**config.mk**
```make
export PLATFORM = asap7
export DESIGN_NAME = planificador_sensores
export DESIGN_NICKNAME = d
export VERILOG_FILES = /design/src/rtl/planificador_pkg.sv /design/src/rtl/planificador_sensores_temporizador_espera.sv /design/src/rtl/planificador_sensores.sv
export SDC_FILE = /design/constraint.sdc
export NUM_CORES = 1
export LEC_CHECK = 0
export ABC_AREA = 1
export BUFFER_PORTS_ARGS = -buffer_cell BUFx4_ASAP7_75t_R
export CAP_MARGIN = 15
export CORE_MARGIN = 1
export CORE_UTILIZATION = 35
export CORNER = WC
export CTS_CLUSTER_SIZE = 16
export DETAILED_ROUTE_END_ITERATION = 8
export PLACE_DENSITY = 0.6
export SLEW_MARGIN = 20
export SYNTH_ARGS = -nofsm -noshare
export SYNTH_HDL_FRONTEND = slang
export SYNTH_SLANG_ARGS = --single-unit
```
**constraint.sdc**
```tcl
# times in ps, capacitances in fF
create_clock -name clk -period 920 [get_ports clk]
set_input_delay 138 -clock clk [delete_from_list [all_inputs] [get_ports clk]]
set_output_delay 138 -clock clk [all_outputs]
set_load 5 [all_outputs]
```
**src/rtl/planificador_pkg.sv**
```systemverilog
// planificador_pkg: shared widths and types for the sensor scheduler.
// Temperature samples are 11-bit signed, monitor state is 2 bits wide.
package planificador_pkg;
  localparam int TEMP_W = 11;
  localparam int EST_W  = 2;
  localparam int CNT_W  = 4;

  typedef enum logic [1:0] {
    INACTIVO,
    SOLICITAR,
    ASENTAR,
    CAPTURAR
  } estado_plan_t;

  typedef logic signed [TEMP_W-1:0] temp_t;
endpackage

```
**src/rtl/planificador_sensores_temporizador_espera.sv**
```systemverilog
// temporizador_espera: up-counter cleared on demand, flags when it hits limite.
// Shared by the handshake timeout and the monitor settle wait.
import planificador_pkg::*;

module temporizador_espera (
  input  logic             clk,
  input  logic             arst,
  input  logic             limpiar,
  input  logic [CNT_W-1:0] limite,
  output logic             fin
);

  logic [CNT_W-1:0] cuenta;

  always_ff @(posedge clk or posedge arst) begin
    if (arst) begin
      cuenta <= '0;
    end else if (limpiar) begin
      cuenta <= '0;
    end else begin
      cuenta <= cuenta + 1'b1;
    end
  end

  assign fin = (cuenta == limite);

endmodule

```
**src/rtl/planificador_sensores.sv**
```systemverilog
// planificador_sensores: round-robin scheduler multiplexing sensors onto one monitor.
// Optional macro CONTADOR_ALERTAS_EN adds saturating per-channel alert counters.
import planificador_pkg::*;

module planificador_sensores #(
  parameter int N_SENSORES = 4,
  parameter int ESPERA     = 4,
  parameter int TIMEOUT    = 15
) (
  input  logic                          clk,
  input  logic                          arst,
  input  logic                          habilitar,
  input  logic [N_SENSORES-1:0]         sens_valid,
  input  logic [TEMP_W*N_SENSORES-1:0]  sens_temp,
  output logic [N_SENSORES-1:0]         sens_ready,
  output temp_t                         mon_temp,
  input  logic                          mon_alerta,
  input  logic [EST_W-1:0]              mon_estado,
  output logic [$clog2(N_SENSORES)-1:0] canal_actual,
  output logic [N_SENSORES-1:0]         alerta_canal,
  output logic [EST_W*N_SENSORES-1:0]   estado_canal,
  output logic [N_SENSORES-1:0]         falla_canal,
  output logic                          alerta_global,
  output logic                          ciclo_completo
`ifdef CONTADOR_ALERTAS_EN
  ,
  output logic [3*N_SENSORES-1:0]       cnt_alertas
`endif
);

  localparam int PTR_W = $clog2(N_SENSORES);
  localparam logic [PTR_W-1:0] ULTIMO  = PTR_W'(N_SENSORES - 1);
  localparam logic [CNT_W-1:0] LIM_ESP = CNT_W'(ESPERA - 1);
  localparam logic [CNT_W-1:0] LIM_TO  = CNT_W'(TIMEOUT - 1);

  estado_plan_t     estado, estado_sig;
  logic [PTR_W-1:0] ptr;
  logic             transferir;
  logic             timeout;
  logic             capturar;
  logic             avanzar;
  logic             limpiar;
  logic             fin;
  logic [CNT_W-1:0] limite;

  assign canal_actual = ptr;
  assign avanzar      = timeout | capturar;
  assign limite       = (estado == ASENTAR) ? LIM_ESP : LIM_TO;

  temporizador_espera u_temporizador (
    .clk     (clk),
    .arst    (arst),
    .limpiar (limpiar),
    .limite  (limite),
    .fin     (fin)
  );

  always_comb begin
    estado_sig = estado;
    transferir = 1'b0;
    timeout    = 1'b0;
    capturar   = 1'b0;
    limpiar    = 1'b1;
    sens_ready = '0;
    unique case (estado)
      INACTIVO: begin
        if (habilitar) estado_sig = SOLICITAR;
      end
      SOLICITAR: begin
        sens_ready[ptr] = 1'b1;
        if (sens_valid[ptr]) begin
          transferir = 1'b1;
          estado_sig = ASENTAR;
        end else if (fin) begin
          timeout    = 1'b1;
          estado_sig = habilitar ? SOLICITAR : INACTIVO;
        end else begin
          limpiar = 1'b0;
        end
      end
      ASENTAR: begin
        if (fin) estado_sig = CAPTURAR;
        else     limpiar    = 1'b0;
      end
      CAPTURAR: begin
        capturar   = 1'b1;
        estado_sig = habilitar ? SOLICITAR : INACTIVO;
      end
      default: estado_sig = INACTIVO;
    endcase
  end

  always_ff @(posedge clk or posedge arst) begin
    if (arst) begin
      estado         <= INACTIVO;
      ptr            <= '0;
      mon_temp       <= '0;
      alerta_canal   <= '0;
      estado_canal   <= '0;
      falla_canal    <= '0;
      alerta_global  <= 1'b0;
      ciclo_completo <= 1'b0;
    end else begin
      estado <= estado_sig;
      if (transferir) begin
        mon_temp <= sens_temp[int'(ptr)*TEMP_W +: TEMP_W];
      end
      if (avanzar) begin
        ptr <= (ptr == ULTIMO) ? '0 : ptr + 1'b1;
      end
      if (timeout) begin
        falla_canal[ptr] <= 1'b1;
      end
      if (capturar) begin
        alerta_canal[ptr]                     <= mon_alerta;
        estado_canal[int'(ptr)*EST_W +: EST_W] <= mon_estado;
        falla_canal[ptr]                      <= 1'b0;
      end
      alerta_global  <= (|alerta_canal) | (|falla_canal);
      ciclo_completo <= avanzar && (ptr == ULTIMO);
    end
  end

`ifdef CONTADOR_ALERTAS_EN
  logic [2:0] cnt_sel;

  assign cnt_sel = cnt_alertas[int'(ptr)*3 +: 3];

  // Saturates at 7; any clean capture restarts the run.
  always_ff @(posedge clk or posedge arst) begin
    if (arst) begin
      cnt_alertas <= '0;
    end else if (capturar) begin
      if (!mon_alerta) begin
        cnt_alertas[int'(ptr)*3 +: 3] <= 3'd0;
      end else if (cnt_sel != 3'd7) begin
        cnt_alertas[int'(ptr)*3 +: 3] <= cnt_sel + 3'd1;
      end
    end
  end
`endif

endmodule
```
==> impl_metrics.yaml, run 1 <==
global_routing:
  grt_max_degree: 26
  grt_pass1_wl_um: 1130
  track_usage: 0.0657
  overflow: 0
  grt_pass1_vias: 2414
floorplan:
  rows: 35
  core_area_um2: 90.8
  die_w_um: 11.6
  die_area_um2: 136
  ios: 89
  start_util: 0.359
  die_y_um: 11.6
sta:
  fin_crit_sh: 0.634
  whs_ps: 80.3
  setup_viol: 0
  finalHoldViolCount: 0
  slew_headroom: 0.463
  max_freq_ghz: 1.72
  rsz0062_at_grt: "no"
  slew_viol_final: 0
  worst_slew_pin_slew_ps: 172
  min_period_ps: 583
  finClkSkew_ps: 9.92
  fin_tns_setup_ps: 0
clocking:
  clk_pin_slew_ps: 58
  cts_tree: "done"
  clockBufferDepth: 2
  clockRootBuffer: "BUFx2"
  cts_setup_buffers: 0
  cts.sinks: 37
  clkLatencyLatePin_ps: 80
  cts_max_level: 2
  cts_hold_buf: 0
  cts_inserted_buffers: 5
  cts-resized-gates: 0
cells_and_area:
  antennaDiodeCount: 0
  layout.nets: 409
  area_growth_pct: 36.7
  drive_above_1_share: 0.329
  final_cells: 426
  n_fill_cell: 519
  fin_area_um2: 44.6
worst_setup_path:
  arrival_ps: 445
  worstSetupStartpointType: "flop"
  cp.depth: 3
  endpoint_kind: "primary output"
  cp_slowest_cell: "DFFASRHQNx1"
  reg2regPathDepth: 6
  path_max_fanout: 14
  crit_buf_inv: 1
  critPathMaxStageDelay_ps: 151
  crit_type: "flop to primary output"
  crit_chain: "NOR2x1 -> AND2x2 -> BUFx4"
  required_ps: 782
  crit_family: "simple AND/OR/NAND/NOR gates"
detailed_routing:
  m2Wirelength_um: 251
  wirelength_um: 721
  drt_pass1_iterations: 2
  remaining_drc_errors: 0
  drt.antenna.violating_nets: 0
  drtIter0Drc: 58
  routed.top_layer: "M5"
  dr_wl_m3_um: 325
  wire_per_inst_um: 1.69
  route.vias.total: 2424
  avgViaCountPerCell: 5.69
  m4_length_um: 54
logic_synthesis:
  synth-seq-area-share: 0.430
  ys_ff_latch: 37
  synthTopCellsByArea: "DFFASRHQNx1 (43%), OAI21x1 (11%), AO22x1 (8.9%)"
  yosysTopAreaCellShare: 0.430
  yosys.cell_count.top_type: "INVx1"
  synth.avg_cell_area_um2: 0.137
  synth-warning-count: 1
  postSynthCellCount: 237
  synth_top_cell_by_area: "DFFASRHQNx1"
  synth_common_cells: "INVx1 (40), DFFASRHQNx1 (37), OAI21x1 (32)"
  async_flop_share: 1.00
  ys_types: 27
  syn_area_um2: 32.6
  synth_ff_type: "DFFASRHQNx1"
placed_design:
  io_buffers: 88
  placed_area_um2: 43.7
  dp_hpwl_um: 580
  gp_congestion: 0.564
  dp_cells: 418
hold_path:
  min-delay-path-class: "primary input to async pin"
pwr:
  p_leak_nw: 462
  peakVddDrop_v: 0.00161
  p_per_area_mw_per_mm2: 5470
flow_run:
  cap_viol_max_count: 0
status:
  status: "finished, final reports clean"
layout make-up:
type,count,area [um2],area share
Clock buffer,8,0.846,0.0190
Inverter,44,2.06,0.0461
Multi-Input combinational cell,141,14.9,0.335
Sequential cell,37,14.0,0.315
Tap cell,70,2.04,0.0458
Tie cell,37,1.62,0.0363
Timing Repair Buffer,89,9.05,0.203
path summary, 6_finish.rpt:
check	start	to	slack (ps)
worst max-delay path	canal_actual[0]	sens_ready[3]	337
worst min-delay path	arst	estado_canal[4]	80
worst max register to register	canal_actual[0]	u_temporizador.cuenta[3]	461
worst min register to register	mon_temp[6]	mon_temp[6]	81
max in group asynchronous	arst	u_temporizador.cuenta[3]	688
min in group clk	mon_temp[6]	mon_temp[6]	81
worst reg2reg max path: cells and delay by family, from the launching register on:
kind,cells,stage delay [ps]
DFF,1,154
AOI/OAI and AO/OA,2,69
and+or+nand+nor,4,209
cells in the final DEF, fill, tap and decap left out:
cell type / n
NAND2x1: 12
OAI22x1: 1
BUFx4: 88
AO21x1: 14
NAND3x1: 2
INVx3: 1
AND2x2: 9
AOI21x1: 8
BUFx10: 2
AND3x1: 5
AND2x4: 1
NOR2x1: 26
INVx1: 39
NOR2x2: 1
DFFASRHQNx1: 37
OAI21x1: 32
OR3x1: 2
AND4x1: 2
INVx2: 3
NAND2x2: 1
BUFx2: 7
OA21x2: 3
TIEHIx1: 37
INVx5: 1
AO22x1: 22
cell families (layout without fill, tap and decap cells):
group / after synthesis / count (layout) / synth area share
flip-flops: 37 / 37 / 0.430
AND/OR/NAND/NOR: 61 / 61 / 0.174
AO/OA/AOI/OAI: 80 / 80 / 0.283
buffers and inverters: 58 / 141 / 0.111
other: 1 / 37 / 0.00134
per-layer routing:
| metal | vias up | GRT usage |
|---|---|---|
| M6 | 0 | 0 |
| M1 | 966 | - |
| M4 | 71 | 0.0198 |
| M3 | 136 | 0.122 |
| M5 | 0 | 0.0551 |
| M2 | 1251 | 0.130 |
| M7 | - | 0 |
stage by stage:
step	setup WS (ps)	utilization	power, mW
5_1_grt	311	0.491	0.254
2_1_floorplan	532	-	0.189
4_1_cts	333	0.491	0.246
6_report	337	0.491	0.244
3_5_place_dp	431	0.481	0.222
3_3_place_gp	438	0.481	0.221
registers in the layout, summed over array words and instances (netlist names):
| signal | cells |
|---|---|
| estado_canal | 8 |
| alerta_global | 1 |
| canal_actual | 2 |
| ciclo_completo | 1 |
| alerta_canal | 4 |
| u_temporizador.cuenta | 4 |
| falla_canal | 4 |
| estado | 2 |
| mon_temp | 11 |
power by group:
group | switching (mW) | internal (mW) | leakage, nW | total [mW]
registers | 0.0183 | 0.0577 | 82.0 | 0.0761
clock network | 0.0121 | 0.0123 | 14.1 | 0.0244
logic | 0.0815 | 0.0613 | 366 | 0.143
total | 0.112 | 0.131 | 462 | 0.244
No activity file was read; power rests on OpenSTA's default activity.
==> run 2, diff against run 1 <==
--- a/config.mk
+++ b/config.mk
@@ -5,7 +5,7 @@
 export SDC_FILE = /design/constraint.sdc
 export NUM_CORES = 1
 export LEC_CHECK = 0
-export ABC_AREA = 1
+export ABC_AREA = 0
 export BUFFER_PORTS_ARGS = -buffer_cell BUFx4_ASAP7_75t_R
 export CAP_MARGIN = 15
 export CORE_MARGIN = 1
@@ -13,7 +13,7 @@
 export CORNER = WC
 export CTS_CLUSTER_SIZE = 16
 export DETAILED_ROUTE_END_ITERATION = 8
-export PLACE_DENSITY = 0.6
+export PLACE_DENSITY = 0.62
 export SLEW_MARGIN = 20
 export SYNTH_ARGS = -nofsm -noshare
 export SYNTH_HDL_FRONTEND = slang
==> constraint.sdc (replaced) <==
# times in ps, capacitances in fF
create_clock -name clk -period 510 [get_ports clk]
set_input_delay 76.5 -clock clk [delete_from_list [all_inputs] [get_ports clk]]
set_output_delay 76.5 -clock clk [all_outputs]
set_load 5 [all_outputs]
==> impl_metrics.yaml, run 2 <==
floorplan:
  start_util: 0.358
  die_w_um: 11.9
  die_area_um2: 140
  core_area_um2: 95.0
  ios: 89
  rows: 36
  die_y_um: 11.9
cells_and_area:
  area_growth_pct: 38.0
  reg_top3: "mon_temp x11, estado_canal x8"
  antennaDiodeCount: 0
  multi_input_area_um2: 15.5
  final_cell_mix: "BUFx4 (88), INVx1 (61), DFFASRHQNx1 (37), TIEHIx1 (37), NAND2x1 (30)"
  n_fill_cell: 549
  largest_reg_flops: 11
  layout.nets: 452
  post-route-util: 0.494
  regMostFlops: "mon_temp"
  final-seq-area_um2: 14.0
  final_common_cell: "BUFx4"
  final_cells: 471
  drive_above_1_share: 0.383
worst_setup_path:
  cp_slowest_cell: "DFFASRHQNx1"
  arrival_ps: 403
  required_ps: 434
  crit_chain: "BUFx3 -> INVx2 -> AND4x1 -> BUFx4"
  worstSetupStartpointType: "flop"
  crit_path_start: "canal_actual[1]"
  critPathMaxStageDelay_ps: 105
  path_max_fanout: 24
  crit_type: "flop to primary output"
  reg2reg_from: "canal_actual[0]"
  endpoint_kind: "primary output"
logic_synthesis:
  synth-seq-area-share: 0.413
  synthTopCellsByArea: "DFFASRHQNx1 (41%), OA211x2 (8.6%), INVx1 (8.0%)"
  ys_types: 28
  ys_ff_latch: 37
  synth_top_cell_by_area: "DFFASRHQNx1"
  syn_area_um2: 34.0
  yosysTopAreaCellShare: 0.413
  async_flop_share: 1.00
  synth.avg_cell_area_um2: 0.123
  yosys.cell_count.top_type: "INVx1"
  synth_common_cells: "INVx1 (62), DFFASRHQNx1 (37), NAND2x1 (30)"
  postSynthCellCount: 276
  synth-warning-count: 1
  synth_ff_type: "DFFASRHQNx1"
sta:
  slew_viol_final: 0
  min_period_ps: 479
  whs_ps: 9.94
  finClkSkew_ps: 7.21
  rsz0062_at_grt: "no"
  fin_crit_sh: 0.940
  worst_slew_pin_slew_ps: 182
  max_freq_ghz: 2.09
  setup_viol: 0
  slew_headroom: 0.432
  fin_tns_setup_ps: 0
  finalHoldViolCount: 0
  post-route-worst-setup-slack_ps: 30.8
placed_design:
  place_ws_ps: 62.5
  io_buffers: 88
  gp_congestion: 0.519
  dp_cells: 460
  dp_hpwl_um: 601
clocking:
  cts_inserted_buffers: 5
  cts_tree: "done"
  clk_pin_slew_ps: 51
  clockRootBuffer: "BUFx2"
  clkLatencyLatePin_ps: 78
  cts_hold_buf: 0
  clockBufferDepth: 2
  cts_max_level: 2
  cts.sinks: 37
status:
  status: "finished, final reports clean"
pwr:
  p_leak_nw: 501
  peakVddDrop_v: 0.00282
  p_per_area_mw_per_mm2: 9340
detailed_routing:
  wire_per_inst_um: 1.59
  remaining_drc_errors: 0
  drt.antenna.violating_nets: 0
  m2Wirelength_um: 262
  avgViaCountPerCell: 5.85
  m4_length_um: 73
  drt_pass1_iterations: 3
  drtIter0Drc: 19
  dr_wl_m3_um: 347
  route.vias.total: 2755
  wirelength_um: 750
global_routing:
  grt_max_degree: 38
  grt_pass1_vias: 2672
  overflow: 0
  track_usage: 0.0660
  grt_pass1_wl_um: 1200
hold_path:
  min-delay-path-class: "primary input to async pin"
flow_run:
  cap_viol_max_count: 0
run 2: cell types whose count changed in the layout (fill, tap and decap cells not counted), sizes merged, moves of 12 or more:
cell / delta
AO22: -21
INV: +22
NAND2: +17
NOR2: -17
OA211: +25
OAI21: -20
OR3: +12
run 2: cells by family after synthesis:
logic type	synth area share
AOI/OAI and AO/OA	0.214
xor gates and xnor gates	0.00944
buffers and inverters	0.130
DFF	0.413
other	0.00129
and+or+nand+nor	0.232
run 2: layout make-up:
| cell class | count | share of cell area |
|---|---|---|
| Sequential cell | 37 | 0.299 |
| Tap cell | 72 | 0.0448 |
| Clock buffer | 8 | 0.0180 |
| Inverter | 66 | 0.0637 |
| Tie cell | 37 | 0.0345 |
| Multi-Input combinational cell | 155 | 0.330 |
| Timing Repair Buffer | 96 | 0.210 |
run 2: through the flow:
step,cell area [um2],power (mW)
floorplan,35.5,0.330
global placement,45.6,0.395
detailed placement,45.6,0.397
CTS,46.5,0.441
global route,46.9,0.456
finish,46.9,0.438
run 2: metal layers:
metal  track usage  up-vias  share of wire
M1               -     1105              -
M5          0.0310        0          0.089
M2           0.136     1451           0.35
M3           0.127      140           0.46
M6               0        0              0
M7               0        -              0
M4          0.0320       59          0.097
run 2: repair_timing:
item | in CTS | in global routing
setup buffers | 1 | 0
resized for setup | 0 | 0
endpoints found under the setup margin | 2 | 0
run 2: worst max-delay path, delay by kind of cell, from the launching register on:
| family | cells | cell delay, ps |
|---|---|---|
| AND/OR/NAND/NOR | 1 | 56 |
| flip-flops | 1 | 105 |
| buffers and inverters | 3 | 162 |
run 2: power breakdown:
group	leakage [nW]	internal, mW	switching [mW]
Sequential	85.9	0.105	0.0243
Combinational	401	0.123	0.141
Clock	14.1	0.0221	0.0217
Total	501	0.250	0.187
run 2: worst paths after layout:
| kind | to | slack (ps) | cells past startpoint |
|---|---|---|---|
| setup / recovery | sens_ready[2] | 31 | 4 |
| hold / removal | estado_canal[5] | 10 | 2 |
| setup reg to reg | mon_temp[5] | 53 | 4 |
| hold reg to reg | mon_temp[7] | 81 | 1 |
| max in group asynchronous | mon_temp[6] | 371 | 4 |
| min in group clk | estado_canal[3] | 33 | 2 |
==> run 3, diff against run 2 <==
--- a/config.mk
+++ b/config.mk
@@ -5,7 +5,7 @@
 export SDC_FILE = /design/constraint.sdc
 export NUM_CORES = 1
 export LEC_CHECK = 0
-export ABC_AREA = 0
+export ABC_AREA = 1
 export BUFFER_PORTS_ARGS = -buffer_cell BUFx4_ASAP7_75t_R
 export CAP_MARGIN = 15
 export CORE_MARGIN = 1
==> impl_metrics.yaml, run 3 (synthesis gave the netlist of run 1 again) <==
worst_setup_path:
  path_max_fanout: 8
  required_ps: 434
  worstSetupStartpointType: "flop"
  reg2reg_slack_ps: 51
  crit_type: "flop to primary output"
  arrival_ps: 404
  endpoint_kind: "primary output"
sta:
  whs_ps: 13.0
  setup_viol: 0
  min_period_ps: 481
  max_freq_ghz: 2.08
  rsz0062_at_grt: "no"
  post-route-worst-setup-slack_ps: 29.2
  worst_slew_pin_slew_ps: 164
  fin_crit_sh: 0.943
  slew_viol_final: 0
  slew_headroom: 0.488
  fin_tns_setup_ps: 0
  finalHoldViolCount: 0
  finClkSkew_ps: 8.36
detailed_routing:
  drt_pass1_iterations: 3
  drtIter0Drc: 22
  wirelength_um: 703
  remaining_drc_errors: 0
  drt.antenna.violating_nets: 0
  wire_per_inst_um: 1.63
  route.vias.total: 2474
  avgViaCountPerCell: 5.75
pwr:
  p_sw_frac: 0.465
  p_seq_frac: 0.304
  peakVddDrop_v: 0.00250
  power_mw: 0.437
  switchingPower_mw: 0.203
  intPower_mw: 0.233
  p_leak_nw: 471
  p_clk_frac: 0.088
  power_frac_comb: 0.608
  p_per_area_mw_per_mm2: 9720
clocking:
  clk_pin_slew_ps: 55
  clkLatencyLatePin_ps: 79
  clockRootBuffer: "BUFx2"
  cts_max_level: 2
  cts_hold_buf: 0
  clockBufferDepth: 2
  cts-resized-gates: 0
  cts_tree: "done"
  cts.sinks: 37
  cts_inserted_buffers: 5
  cts_setup_buffers: 1
placed_design:
  io_buffers: 88
  place_ws_ps: 65.2
  dp_hpwl_um: 576
  gp_congestion: 0.535
cells_and_area:
  layout.nets: 413
  antennaDiodeCount: 0
  regMostFlops: "mon_temp"
  final_cell_mix: "BUFx4 (88), INVx1 (39), DFFASRHQNx1 (37), TIEHIx1 (37), OAI21x1 (32)"
  drive_above_1_share: 0.336
  largest_reg_flops: 11
  post-route-util: 0.495
  n_fill_cell: 509
  area_growth_pct: 38.1
  final_common_cell: "BUFx4"
  reg_top3: "mon_temp x11, estado_canal x8"
floorplan:
  core_area_um2: 90.8
  die_y_um: 11.6
  ios: 89
  die_area_um2: 136
  die_w_um: 11.6
  start_util: 0.359
  rows: 35
global_routing:
  grt_pass1_vias: 2439
  overflow: 0
  grt_max_degree: 26
  track_usage: 0.0646
  grt_pass1_wl_um: 1120
status:
  status: "finished, final reports clean"
flow_run:
  cap_viol_max_count: 0
hold_path:
  min-delay-path-class: "primary input to async pin"
## run 3: cell count changes in the layout (fill, tap and decap cells not counted), sizes merged, moves of 9 or more
| cell | before | now |
|---|---|---|
| OA211 | 25 | 0 |
| NOR2 | 10 | 27 |
| OR3 | 14 | 2 |
| AND3 | 14 | 5 |
| AO22 | 1 | 22 |
| INV | 66 | 46 |
| NAND2 | 30 | 13 |
| OAI21 | 12 | 32 |
## run 3: layout make-up
class / count / area, um2 / share of cell area
tie: 37 / 1.62 / 0.0360
clock inverter: 2 / 0.146 / 0.00324
tap: 70 / 2.04 / 0.0454
inverter: 44 / 2.06 / 0.0457
multi-input combinational: 141 / 14.9 / 0.331
timing repair buffer: 93 / 9.62 / 0.214
clock buffer: 6 / 0.569 / 0.0126
sequential: 37 / 14.0 / 0.312
## run 3: metrics by stage
step	instances	instance area (um2)
floorplan	273	34.2
global placement	418	43.7
detailed placement	420	44.1
CTS	429	44.8
global route	430	45.0
finish	430	45.0
## run 3: layer usage
metal	share of wire	global-route usage	wire (um)	up-vias
M2	0.38	0.140	269	1303
M3	0.43	0.114	302	126
M1	-	-	-	974
M5	0.12	0.0508	82	0
M6	0	0	0	0
M7	0	0	0	-
M4	0.070	0.0177	49	71
## run 3: path summary, 6_finish.rpt
check | to | startpoint | cells after the start
setup / recovery | sens_ready[3] | estado[0] | 3
hold / removal | mon_temp[3] | arst | 2
setup reg to reg | u_temporizador.cuenta[0] | canal_actual[0] | 7
hold reg to reg | mon_temp[7] | mon_temp[7] | 1
max in group asynchronous | u_temporizador.cuenta[0] | arst | 4
min in group clk | estado_canal[1] | mon_estado[1] | 2
## run 3: critical path, cell delays in order (launching register included)
cell and delay [ps]:
DFFASRHQNx1 164, NOR2x2 61, AND2x2 50, BUFx4 50
## run 3: power by group through the flow
stage          sequential (mW)  combinational, mW  clock [mW]
6_report                 0.133              0.266      0.0386
2_1_floorplan            0.126              0.214           0
3_5_place_dp             0.139              0.261           0
5_1_grt                  0.136              0.278      0.0419
4_1_cts                  0.135              0.264      0.0395
3_3_place_gp             0.139              0.260           0
